This run uses the IHP SG13G2 PDK with a modified .lib file. The gates' delay, capacitance and power values were changed, so the results differ from those of the original IHP SG13G2. The other PDK files (.lef, .gds, wire RC) are unchanged.

**config.mk**
```make
export PLATFORM = ihp-sg13g2
export DESIGN_NAME = control_unit
export DESIGN_NICKNAME = d
export VERILOG_FILES = /design/src/rtl/control_unit.sv
export SDC_FILE = /design/constraint.sdc
export NUM_CORES = 1
export LEC_CHECK = 0
export BUFFER_PORTS_ARGS = -buffer_cell sg13g2_buf_2
export CAP_MARGIN = 15
export CORE_AREA = 20 20 83 86
export CTS_CLUSTER_SIZE = 7
export DETAILED_ROUTE_END_ITERATION = 16
export DIE_AREA = 0 0 103 106
export GPL_ROUTABILITY_DRIVEN = 0
export LIB_FILES = /design/modified/sg13g2_stdcell_typ_1p20V_25C.lib
export SYNTH_ARGS = -nofsm -noshare
export SYNTH_HDL_FRONTEND = slang
export SYNTH_SLANG_ARGS = --single-unit
```
**constraint.sdc**
```tcl
create_clock -name clk -period 1.5 [get_ports clk]
set_clock_uncertainty 0.1 [all_clocks]
set_input_delay 0.225 -clock clk [delete_from_list [all_inputs] [get_ports clk]]
set_output_delay 0.225 -clock clk [all_outputs]
set_load 0.01 [all_outputs]
```
**src/rtl/control_unit.sv**
```systemverilog
// Registered main decoder and ALU-control generator for the MIPS datapath.
// Optional build macro CU_IMM_LOGIC_EN adds ANDI/ORI decode.
module control_unit (
  input  logic       clk,
  input  logic       rst,
  input  logic [5:0] opcode,
  input  logic [5:0] Funct,
  output logic [2:0] ALUOp,
  output logic       MemtoReg,
  output logic       MemWrite,
  output logic       Branch,
  output logic       ALUSrc,
  output logic       RegDst,
  output logic       RegWrite,
  output logic       Jump
);

  localparam logic [5:0] OpRType = 6'b000000;
  localparam logic [5:0] OpLw    = 6'b100011;
  localparam logic [5:0] OpSw    = 6'b101011;
  localparam logic [5:0] OpBeq   = 6'b000100;
  localparam logic [5:0] OpAddi  = 6'b001000;
  localparam logic [5:0] OpJ     = 6'b000010;
`ifdef CU_IMM_LOGIC_EN
  localparam logic [5:0] OpAndi  = 6'b001100;
  localparam logic [5:0] OpOri   = 6'b001101;
`endif

  localparam logic [2:0] AluAnd = 3'b000;
  localparam logic [2:0] AluOr  = 3'b001;
  localparam logic [2:0] AluAdd = 3'b010;
  localparam logic [2:0] AluSub = 3'b110;
  localparam logic [2:0] AluSlt = 3'b111;

  logic [2:0] alu_op_d, alu_op_q;
  logic       mem_to_reg_d, mem_to_reg_q;
  logic       mem_write_d, mem_write_q;
  logic       branch_d, branch_q;
  logic       alu_src_d, alu_src_q;
  logic       reg_dst_d, reg_dst_q;
  logic       reg_write_d, reg_write_q;
  logic       jump_d, jump_q;

  always_comb begin
    alu_op_d     = AluAnd;
    mem_to_reg_d = 1'b0;
    mem_write_d  = 1'b0;
    branch_d     = 1'b0;
    alu_src_d    = 1'b0;
    reg_dst_d    = 1'b0;
    reg_write_d  = 1'b0;
    jump_d       = 1'b0;
    case (opcode)
      OpRType: begin
        reg_dst_d   = 1'b1;
        reg_write_d = 1'b1;
        case (Funct)
          6'b100010: alu_op_d = AluSub;
          6'b100100: alu_op_d = AluAnd;
          6'b100101: alu_op_d = AluOr;
          6'b101010: alu_op_d = AluSlt;
          // add and every unrecognised Funct fall back to ADD
          default:   alu_op_d = AluAdd;
        endcase
      end
      OpLw: begin
        alu_src_d    = 1'b1;
        mem_to_reg_d = 1'b1;
        reg_write_d  = 1'b1;
        alu_op_d     = AluAdd;
      end
      OpSw: begin
        alu_src_d   = 1'b1;
        mem_write_d = 1'b1;
        alu_op_d    = AluAdd;
      end
      OpBeq: begin
        branch_d = 1'b1;
        alu_op_d = AluSub;
      end
      OpAddi: begin
        alu_src_d   = 1'b1;
        reg_write_d = 1'b1;
        alu_op_d    = AluAdd;
      end
      OpJ: begin
        jump_d = 1'b1;
      end
`ifdef CU_IMM_LOGIC_EN
      OpAndi: begin
        alu_src_d   = 1'b1;
        reg_write_d = 1'b1;
        alu_op_d    = AluAnd;
      end
      OpOri: begin
        alu_src_d   = 1'b1;
        reg_write_d = 1'b1;
        alu_op_d    = AluOr;
      end
`endif
      default: ;
    endcase
  end

  always_ff @(posedge clk) begin
    if (rst) begin
      alu_op_q     <= 3'b000;
      mem_to_reg_q <= 1'b0;
      mem_write_q  <= 1'b0;
      branch_q     <= 1'b0;
      alu_src_q    <= 1'b0;
      reg_dst_q    <= 1'b0;
      reg_write_q  <= 1'b0;
      jump_q       <= 1'b0;
    end else begin
      alu_op_q     <= alu_op_d;
      mem_to_reg_q <= mem_to_reg_d;
      mem_write_q  <= mem_write_d;
      branch_q     <= branch_d;
      alu_src_q    <= alu_src_d;
      reg_dst_q    <= reg_dst_d;
      reg_write_q  <= reg_write_d;
      jump_q       <= jump_d;
    end
  end

  assign ALUOp    = alu_op_q;
  assign MemtoReg = mem_to_reg_q;
  assign MemWrite = mem_write_q;
  assign Branch   = branch_q;
  assign ALUSrc   = alu_src_q;
  assign RegDst   = reg_dst_q;
  assign RegWrite = reg_write_q;
  assign Jump     = jump_q;

endmodule

```
**ihp-sg13g2_excerpts/config.mk**
```make
# From ihp-sg13g2/config.mk (excerpt)
# The design's config.mk overrides what is set with ?=.
export DONT_USE_CELLS += \
sg13g2_lgcp_1 \
sg13g2_sighold \
sg13g2_slgcp_1 \
sg13g2_dfrbp_2
export IO_PLACER_V ?= Metal2
export IO_PLACER_H ?= Metal3
export CORE_MARGIN ?= 17.5
export PLACE_DENSITY ?= 0.65
export MIN_ROUTING_LAYER    ?= Metal2
export MAX_ROUTING_LAYER    ?= Metal5
```
**ihp-sg13g2_excerpts/tech.lef**
```lef
# From ihp-sg13g2/lef/sg13g2_tech.lef (excerpt)
LAYER Metal2
  TYPE ROUTING ;
  DIRECTION VERTICAL ;
  PITCH 0.48 ;
  WIDTH 0.20 ;
END Metal2
LAYER Metal3
  TYPE ROUTING ;
  DIRECTION HORIZONTAL ;
  PITCH 0.42 ;
  WIDTH 0.20 ;
END Metal3
LAYER Metal4
  TYPE ROUTING ;
  DIRECTION VERTICAL ;
  PITCH 0.48 ;
  WIDTH 0.20 ;
END Metal4
LAYER Metal5
  TYPE ROUTING ;
  DIRECTION HORIZONTAL ;
  PITCH 0.42 ;
  WIDTH 0.20 ;
END Metal5
# From ihp-sg13g2/lef/sg13g2_stdcell.lef (excerpt)
SITE CoreSite
  CLASS CORE ;
  SIZE 0.48 BY 3.78 ;
END CoreSite
```
**ihp-sg13g2_excerpts/setRC.tcl**
```tcl
# From ihp-sg13g2/setRC.tcl (excerpt)
# kohm/um and pF/um, for estimates until the routed wires are extracted.
set_layer_rc -layer Metal2 -resistance 2.53519E-03 -capacitance 1.69121E-04
set_layer_rc -layer Metal3 -resistance 1.54329E-03 -capacitance 1.82832E-04
set_layer_rc -layer Metal4 -resistance 6.31424E-04 -capacitance 1.66454E-04
set_layer_rc -layer Metal5 -resistance 6.84051E-04 -capacitance 8.57431E-05
set_wire_rc -signal -resistance 2.07259E-03 -capacitance 1.73072E-04
set_wire_rc -clock -resistance 2.48603E-03 -capacitance 1.44812E-04
```
**ihp-sg13g2_excerpts/modified/cells.lib**
```liberty
/* modified .lib (not the original values) */
/* Excerpt of the modified library that the flow read. It holds, for a selection of cell families,
   the type with the most instances after synthesis. Some cells of the worst setup path after layout
   are included. Delay tables are given for some arcs of that path, cut to the rows and columns near
   its slews and loads. Of an arc's conditions, only those that set its delay on the path are kept.
   Further tables are examples, with their first few index points only. Everything else is left out.
   */
/* /design/modified/sg13g2_stdcell_typ_1p20V_25C.lib (modified) */
library (sg13g2_stdcell_typ_1p20V_25C) {
  delay_model : table_lookup;
  capacitive_load_unit (1,pf);
  leakage_power_unit : "1pW";
  time_unit : "1ns";
  voltage_unit : "1V";
  nom_voltage : 1.2;
  power_lut_template (POWER_7x7ds1) {
    variable_1 : input_transition_time;
    variable_2 : total_output_net_capacitance;
  }
  lu_table_template (TIMING_DELAY_7x7ds1) {
    variable_1 : input_net_transition;
    variable_2 : total_output_net_capacitance;
  }
  power_lut_template (passive_POWER_7x1ds1) {
    variable_1 : input_transition_time;
  }
  cell (sg13g2_a21oi_2) {
    area : 14.5152;
    cell_leakage_power : 176.288;
    pin (Y) {
      direction : "output";
      function : "!((A1*A2)+B1)";
      timing () {
        related_pin : "A1";
        timing_sense : negative_unate;
        timing_type : combinational;
        cell_rise (TIMING_DELAY_7x7ds1) {
          index_1 ("0.0186, 0.0966, 0.174");
          index_2 ("0.001, 0.0468");
          values ( \
            "0.0443968, 0.185661", \
            "0.0699898, 0.219329", \
            "0.0834492, 0.247542" \
          );
        }
      }
    }
    pin (A1) {
      direction : "input";
      capacitance : 0.00499921;
    }
    pin (A2) {
      direction : "input";
      capacitance : 0.00522904;
    }
    pin (B1) {
      direction : "input";
      capacitance : 0.00485049;
    }
  }
  cell (sg13g2_a22oi_1) {
    area : 10.8486;
    pin (Y) {
      direction : "output";
      function : "!((A1*A2)+(B1*B2))";
      timing () {
        related_pin : "A2";
        timing_sense : negative_unate;
        timing_type : combinational;
        when : "(A1 * B1)";
        cell_fall (TIMING_DELAY_7x7ds1) {
          index_1 ("0.0186, 0.0966, 0.174");
          index_2 ("0.001, 0.0234, 0.039");
          values ( \
            "0.0503176, 0.149086, 0.215858", \
            "0.0817139, 0.187911, 0.255102", \
            "0.103074, 0.221878, 0.291526" \
          );
        }
      }
    }
    pin (A1) {
      direction : "input";
      capacitance : 0.0026691;
    }
    pin (A2) {
      direction : "input";
      capacitance : 0.00266229;
    }
    pin (B1) {
      direction : "input";
      capacitance : 0.00261257;
    }
    pin (B2) {
      direction : "input";
      capacitance : 0.00259324;
    }
  }
  cell (sg13g2_and2_1) {
    area : 9.072;
    cell_leakage_power : 110.088;
    pin (X) {
      direction : "output";
      function : "(A*B)";
      timing () {
        related_pin : "A";
        timing_sense : positive_unate;
        timing_type : combinational;
        cell_rise (TIMING_DELAY_7x7ds1) {
          index_1 ("0.0186, 0.0966");
          index_2 ("0.001, 0.0234, 0.039");
          values ( \
            "0.0430934, 0.0878033, 0.11621", \
            "0.0640167, 0.109359, 0.137717" \
          );
        }
      }
      internal_power () {
        related_pin : "B";
        rise_power (POWER_7x7ds1) {
          index_1 ("0.0186, 0.0966");
          index_2 ("0.001, 0.0234");
          values ( \
            "0.0123167, 0.0129511", \
            "0.0119281, 0.012496" \
          );
        }
      }
    }
    pin (A) {
      direction : "input";
      capacitance : 0.00180522;
    }
    pin (B) {
      direction : "input";
      capacitance : 0.00180065;
    }
  }
  cell (sg13g2_buf_2) {
    area : 9.072;
    pin (X) {
      direction : "output";
      function : "A";
      timing () {
        related_pin : "A";
        timing_sense : positive_unate;
        timing_type : combinational;
        cell_fall (TIMING_DELAY_7x7ds1) {
          index_1 ("0.0186, 0.0966");
          index_2 ("0.001, 0.0468, 0.078");
          values ( \
            "0.0451753, 0.0907003, 0.116702", \
            "0.0720232, 0.11851, 0.144575" \
          );
        }
      }
    }
    pin (A) {
      direction : "input";
      capacitance : 0.00220018;
    }
  }
  cell (sg13g2_dfrbpq_1) {
    area : 48.9888;
    cell_leakage_power : 311.415;
    pin (Q) {
      direction : "output";
      function : "IQ";
      timing () {
        related_pin : "CLK";
        timing_sense : non_unate;
        timing_type : rising_edge;
        cell_rise (TIMING_DELAY_7x7ds1) {
          index_1 ("0.0186, 0.0966");
          index_2 ("0.001, 0.0234");
          values ( \
            "0.0937872, 0.132934", \
            "0.11633, 0.155821" \
          );
        }
      }
    }
    pin (CLK) {
      direction : "input";
      capacitance : 0.00199417;
      internal_power () {
        rise_power (passive_POWER_7x1ds1) {
          index_1 ("0.0186, 0.0966, 0.174");
          values ( \
            "0.0177853, 0.0171634, 0.0172059" \
          );
        }
      }
    }
    pin (D) {
      direction : "input";
      capacitance : 0.00102213;
    }
    pin (RESET_B) {
      direction : "input";
      capacitance : 0.0036624;
    }
    ff (IQ,IQN) {
      clear : "RESET_B'";
      clocked_on : "CLK";
      next_state : "D";
    }
  }
  cell (sg13g2_inv_1) {
    area : 5.4432;
    cell_leakage_power : 34.6518;
    pin (Y) {
      direction : "output";
      function : "!(A)";
      timing () {
        related_pin : "A";
        timing_sense : negative_unate;
        timing_type : combinational;
        cell_rise (TIMING_DELAY_7x7ds1) {
          index_1 ("0.0186, 0.0966, 0.174");
          index_2 ("0.001, 0.0234, 0.039");
          values ( \
            "0.0160405, 0.0662196, 0.0999469", \
            "0.0310701, 0.0993556, 0.134427", \
            "0.0385783, 0.125603, 0.164765" \
          );
        }
      }
    }
    pin (A) {
      direction : "input";
      capacitance : 0.00226529;
    }
  }
  cell (sg13g2_nand3_1) {
    area : 9.072;
    cell_leakage_power : 39.2332;
    pin (Y) {
      direction : "output";
      function : "!(A*B*C)";
      timing () {
        related_pin : "A";
        timing_sense : negative_unate;
        timing_type : combinational;
        cell_rise (TIMING_DELAY_7x7ds1) {
          index_1 ("0.0186, 0.0966, 0.174");
          index_2 ("0.001, 0.0234");
          values ( \
            "0.0176768, 0.0616772", \
            "0.034013, 0.0913339", \
            "0.0421193, 0.114901" \
          );
        }
      }
    }
    pin (A) {
      direction : "input";
      capacitance : 0.00287977;
    }
    pin (B) {
      direction : "input";
      capacitance : 0.00300949;
    }
    pin (C) {
      direction : "input";
      capacitance : 0.00297917;
    }
  }
  cell (sg13g2_nor2_1) {
    area : 7.2576;
    cell_leakage_power : 56.388;
    pin (Y) {
      direction : "output";
      function : "!(A+B)";
      internal_power () {
        related_pin : "B";
        rise_power (POWER_7x7ds1) {
          index_1 ("0.0186, 0.0966");
          index_2 ("0.001, 0.0234, 0.039");
          values ( \
            "0.00251203, 0.00298187, 0.00298469", \
            "0.00241821, 0.00269703, 0.00273697" \
          );
        }
      }
    }
    pin (A) {
      direction : "input";
      capacitance : 0.00276702;
    }
    pin (B) {
      direction : "input";
      capacitance : 0.00265634;
    }
  }
  cell (sg13g2_nor3_2) {
    area : 16.3296;
    pin (Y) {
      direction : "output";
      function : "!(A+B+C)";
      timing () {
        related_pin : "A";
        timing_sense : negative_unate;
        timing_type : combinational;
        cell_rise (TIMING_DELAY_7x7ds1) {
          index_1 ("0.0186, 0.0966");
          index_2 ("0.001, 0.0468");
          values ( \
            "0.0558563, 0.21961", \
            "0.0759123, 0.241497" \
          );
        }
      }
    }
    pin (A) {
      direction : "input";
      capacitance : 0.00524132;
    }
    pin (B) {
      direction : "input";
      capacitance : 0.00523414;
    }
    pin (C) {
      direction : "input";
      capacitance : 0.00507038;
    }
  }
  cell (sg13g2_or3_1) {
    area : 12.7008;
    cell_leakage_power : 60.9615;
    pin (X) {
      direction : "output";
      function : "(A+B+C)";
      timing () {
        related_pin : "C";
        timing_sense : positive_unate;
        timing_type : combinational;
        cell_fall (TIMING_DELAY_7x7ds1) {
          index_1 ("0.0186, 0.0966");
          index_2 ("0.001, 0.0234");
          values ( \
            "0.0754688, 0.125531", \
            "0.0946743, 0.145173" \
          );
        }
      }
    }
    pin (A) {
      direction : "input";
      capacitance : 0.00199756;
    }
    pin (B) {
      direction : "input";
      capacitance : 0.00194628;
    }
    pin (C) {
      direction : "input";
      capacitance : 0.00185037;
    }
  }
  cell (sg13g2_tiehi) {
    area : 7.2576;
    cell_leakage_power : 43.5496;
    pin (L_HI) {
      direction : "output";
      function : "1";
    }
  }
}
```
# results with the modified .lib
-- Cells and area after synthesis, for the excerpt's cell types
- cells by type (library cell ; number ; total area (µm²)):
    dfrbpq_1 ; 10 ; 489.9
    and2_1 ; 5 ; 45.4
    nor2_1 ; 5 ; 36.3
    nand3_1 ; 2 ; 18.1
    inv_1 ; 2 ; 10.9
    nor3_2 ; 1 ; 16.3
    a21oi_2 ; 1 ; 14.5
    or3_1 ; 1 ; 12.7
    a22oi_1 ; 1 ; 10.8
    tiehi ; 1 ; 7.3
    other types (8) ; 15 ; 152.4
    total ; 44 ; 814.6

-- Cell delays on the worst setup path of the routed design
Loads are pin plus wire capacitance. Wire resistance can move a delay away from a plain table lookup.
- path type: input -> register
- arrival at the input port: 0.2250 ns
- arc by arc (library cell ; pins ; edges ; wire delay to the input (ns) ; input transition (ns) ; load (pF) ; arc delay (ns) ; arrival at the output (ns)):
    buf_2 ; A to X ; fall to fall ; 0.0000 ; 0.0001 ; 0.0187 ; 0.0562 ; 0.2812
    nor3_2 ; A to Y ; fall to rise ; 0.0002 ; 0.0295 ; 0.0146 ; 0.1074 ; 0.3888
    a22oi_1 ; A2 to Y ; rise to fall ; 0.0001 ; 0.0982 ; 0.0024 ; 0.0887 ; 0.4777
    or3_1 ; C to X ; fall to fall ; 0.0000 ; 0.0507 ; 0.0087 ; 0.1006 ; 0.5783
    a21oi_2 ; A1 to Y ; fall to rise ; 0.0000 ; 0.0334 ; 0.0020 ; 0.0523 ; 0.6307
- arrival time: 0.6307 ns
- required time: 1.4341 ns
- setup slack: 0.8034 ns

# results with the modified .lib
==> reports/metrics.cfg <==
[status]
status = complete, no violations

[clock_network]
clk_path_buf_depth = 2
htree_levels = 1
cts_tree = done
postCtsSetupBuffers = 0
cts_sinks = 10
cts_repair_resize_count = 0
hold_buffers = 0
cts_buffers = 3
path_clk_slew_ps = 30
cts_root_buf = buf_2

[synth]
synth_cells = 44
synth-seq-cells = 10
ys_warn_count = 1
avgSynthCellArea_um2 = 18.5
ys_seq_area_share_pct = 60.1
synth.distinct_cells = 18
syn_area_um2 = 815

[global_routing]
metal3_usage_pct = 3.29
grt_pass1_vias = 440
antenna_found_initial = 0
grt-ovfl-total = 0
grtUsagemetal2_pct = 7.03
grt_first_pass_wirelength_um = 2790
use_metal4_pct = 0
grtUsageTotal_pct = 2.44
grt_max_degree = 8
busiest_layer = Metal2

[critical_path]
crit_required_ps = 1430
crit_path_end_kind = flop
critPathKind = input port to flop
critPathSlowestCell = nor3_2
path_buf_inv = 1
max_stage_delay_ps = 110
crit_family = simple AND/OR/NAND/NOR gates
crit_arrival_ps = 630
cp_max_fo = 5
path_cells = buf_2 > nor3_2 > a22oi_1 > or3_1 > a21oi_2
crit_path_start_kind = input port

[timing]
worst_slack_ps = 803
hold_viol_final = 0
max_freq_mhz = 1440
rsz0062_at_grt = no
tightest_slew_ps = 147
fin_crit_ps = 697
drv_slew = 0
finalCritPeriodShare_pct = 46.4
slew_headroom_pct = 94.1
setup-violations-final = 0
setup_tns_ps = 0
whs_ps = 122
drv_fanout = 0

[cells_and_area]
finalNetCount = 95
drive_gt1_share_pct = 35.4
fin_util_pct = 29.6
final_area_mm2 = 0.00112
diodes = 0
area_growth_pct = 37.0

[routing]
drc = 0
viasPerCell = 5.04
routed-via-count = 398
first_pass_iters = 3
wire_per_inst_um = 21.4
wl_um = 1690
antenna_left = 0
drt_iter0_drc = 16

[flow_run]
drv_cap = 0

[floorplan]
die_area_mm2 = 0.0109
core_mm2 = 0.00377
die_h_um = 106
io_pins = 24
start_util_pct = 21.6
rows = 16
dieWidth_um = 103
nWellTaps = 0

[place]
place_area_mm2 = 0.00109
dp_hpwl_um = 1490
io_buffers = 23
preCtsSetupSlack_ps = 698

[power_and_ir_drop]
p_leak_nw = 125
p_per_area_mw_per_mm2 = 658
vdd_drop_max_mv = 1.79

[worst_hold_path]
hold_path.class = input port to flop

## synthesized netlist by cell type
cell type,n,area (um2)
dfrbpq_1,10,490
and2_1,5,45.4
nor2_1,5,36.3
nor2b_1,3,27.2
nor3_1,3,27.2
nor4_1,3,32.7
and3_1,2,25.4
inv_1,2,10.9
nand3_1,2,18.1
a21o_1,1,12.7
a21oi_1,1,9.07
a21oi_2,1,14.5
a22oi_1,1,10.8
nand2_1,1,7.26
nand4_1,1,10.9
nor3_2,1,16.3
or3_1,1,12.7
tiehi,1,7.26
## metrics by stage
step,power (mW),std cells
after global placement,0.631,76
final,0.734,79
after CTS,0.737,79
after detailed placement,0.632,76
after global routing,0.752,79
after floorplan,0.605,53
## cell type report
cell class	count	area [um2]
Tie cell	10	72.6
Multi-Input combinational cell	31	307
Clock buffer	3	27.2
Fill cell	264	2660
Timing Repair Buffer	23	209
Sequential cell	10	490
Inverter	2	10.9
## sequential cells by signal (all words and copies together), names as in the netlist
name      cells
RegDst        1
MemtoReg      1
RegWrite      1
ALUOp         3
Jump          1
ALUSrc        1
MemWrite      1
Branch        1
## logic make-up after synthesis
group / Yosys count / synth area share (%)
buffers and inverters: 2 / 1.34
and+or+nand+nor: 27 / 31.9
AOI/OAI and AO/OA: 4 / 5.79
DFF: 10 / 60.1
other: 1 / 0.891
## cell usage in the layout (no fill, tap or decap), types with 2 or more instances in the layout
master	n
nor3_1	3
nand3_1	2
nor2_1	5
inv_1	2
tiehi	10
nor4_1	3
and2_1	5
dfrbpq_1	10
and3_1	2
nor2b_1	3
buf_2	26
## power breakdown
| group | internal (mW) | switching [mW] | total (mW) |
|---|---|---|---|
| logic | 0.0240 | 0.0170 | 0.0410 |
| clock network | 0.0675 | 0.0401 | 0.108 |
| registers | 0.585 | 0.000261 | 0.586 |
## routing by layer
layer / wire [um] / vias up
Metal4: 12 / 0
Metal3: 702 / 6
Metal5: 0 / -
Metal2: 978 / 169
Metal1: - / 223
## path summary, 6_finish.rpt
path	slack (ps)	endpoint	cells past startpoint	startpoint
max	800	ALUOp[1]	5	opcode[1]
min	120	Jump	2	opcode[0]
(Power assumes the default switching activity.)
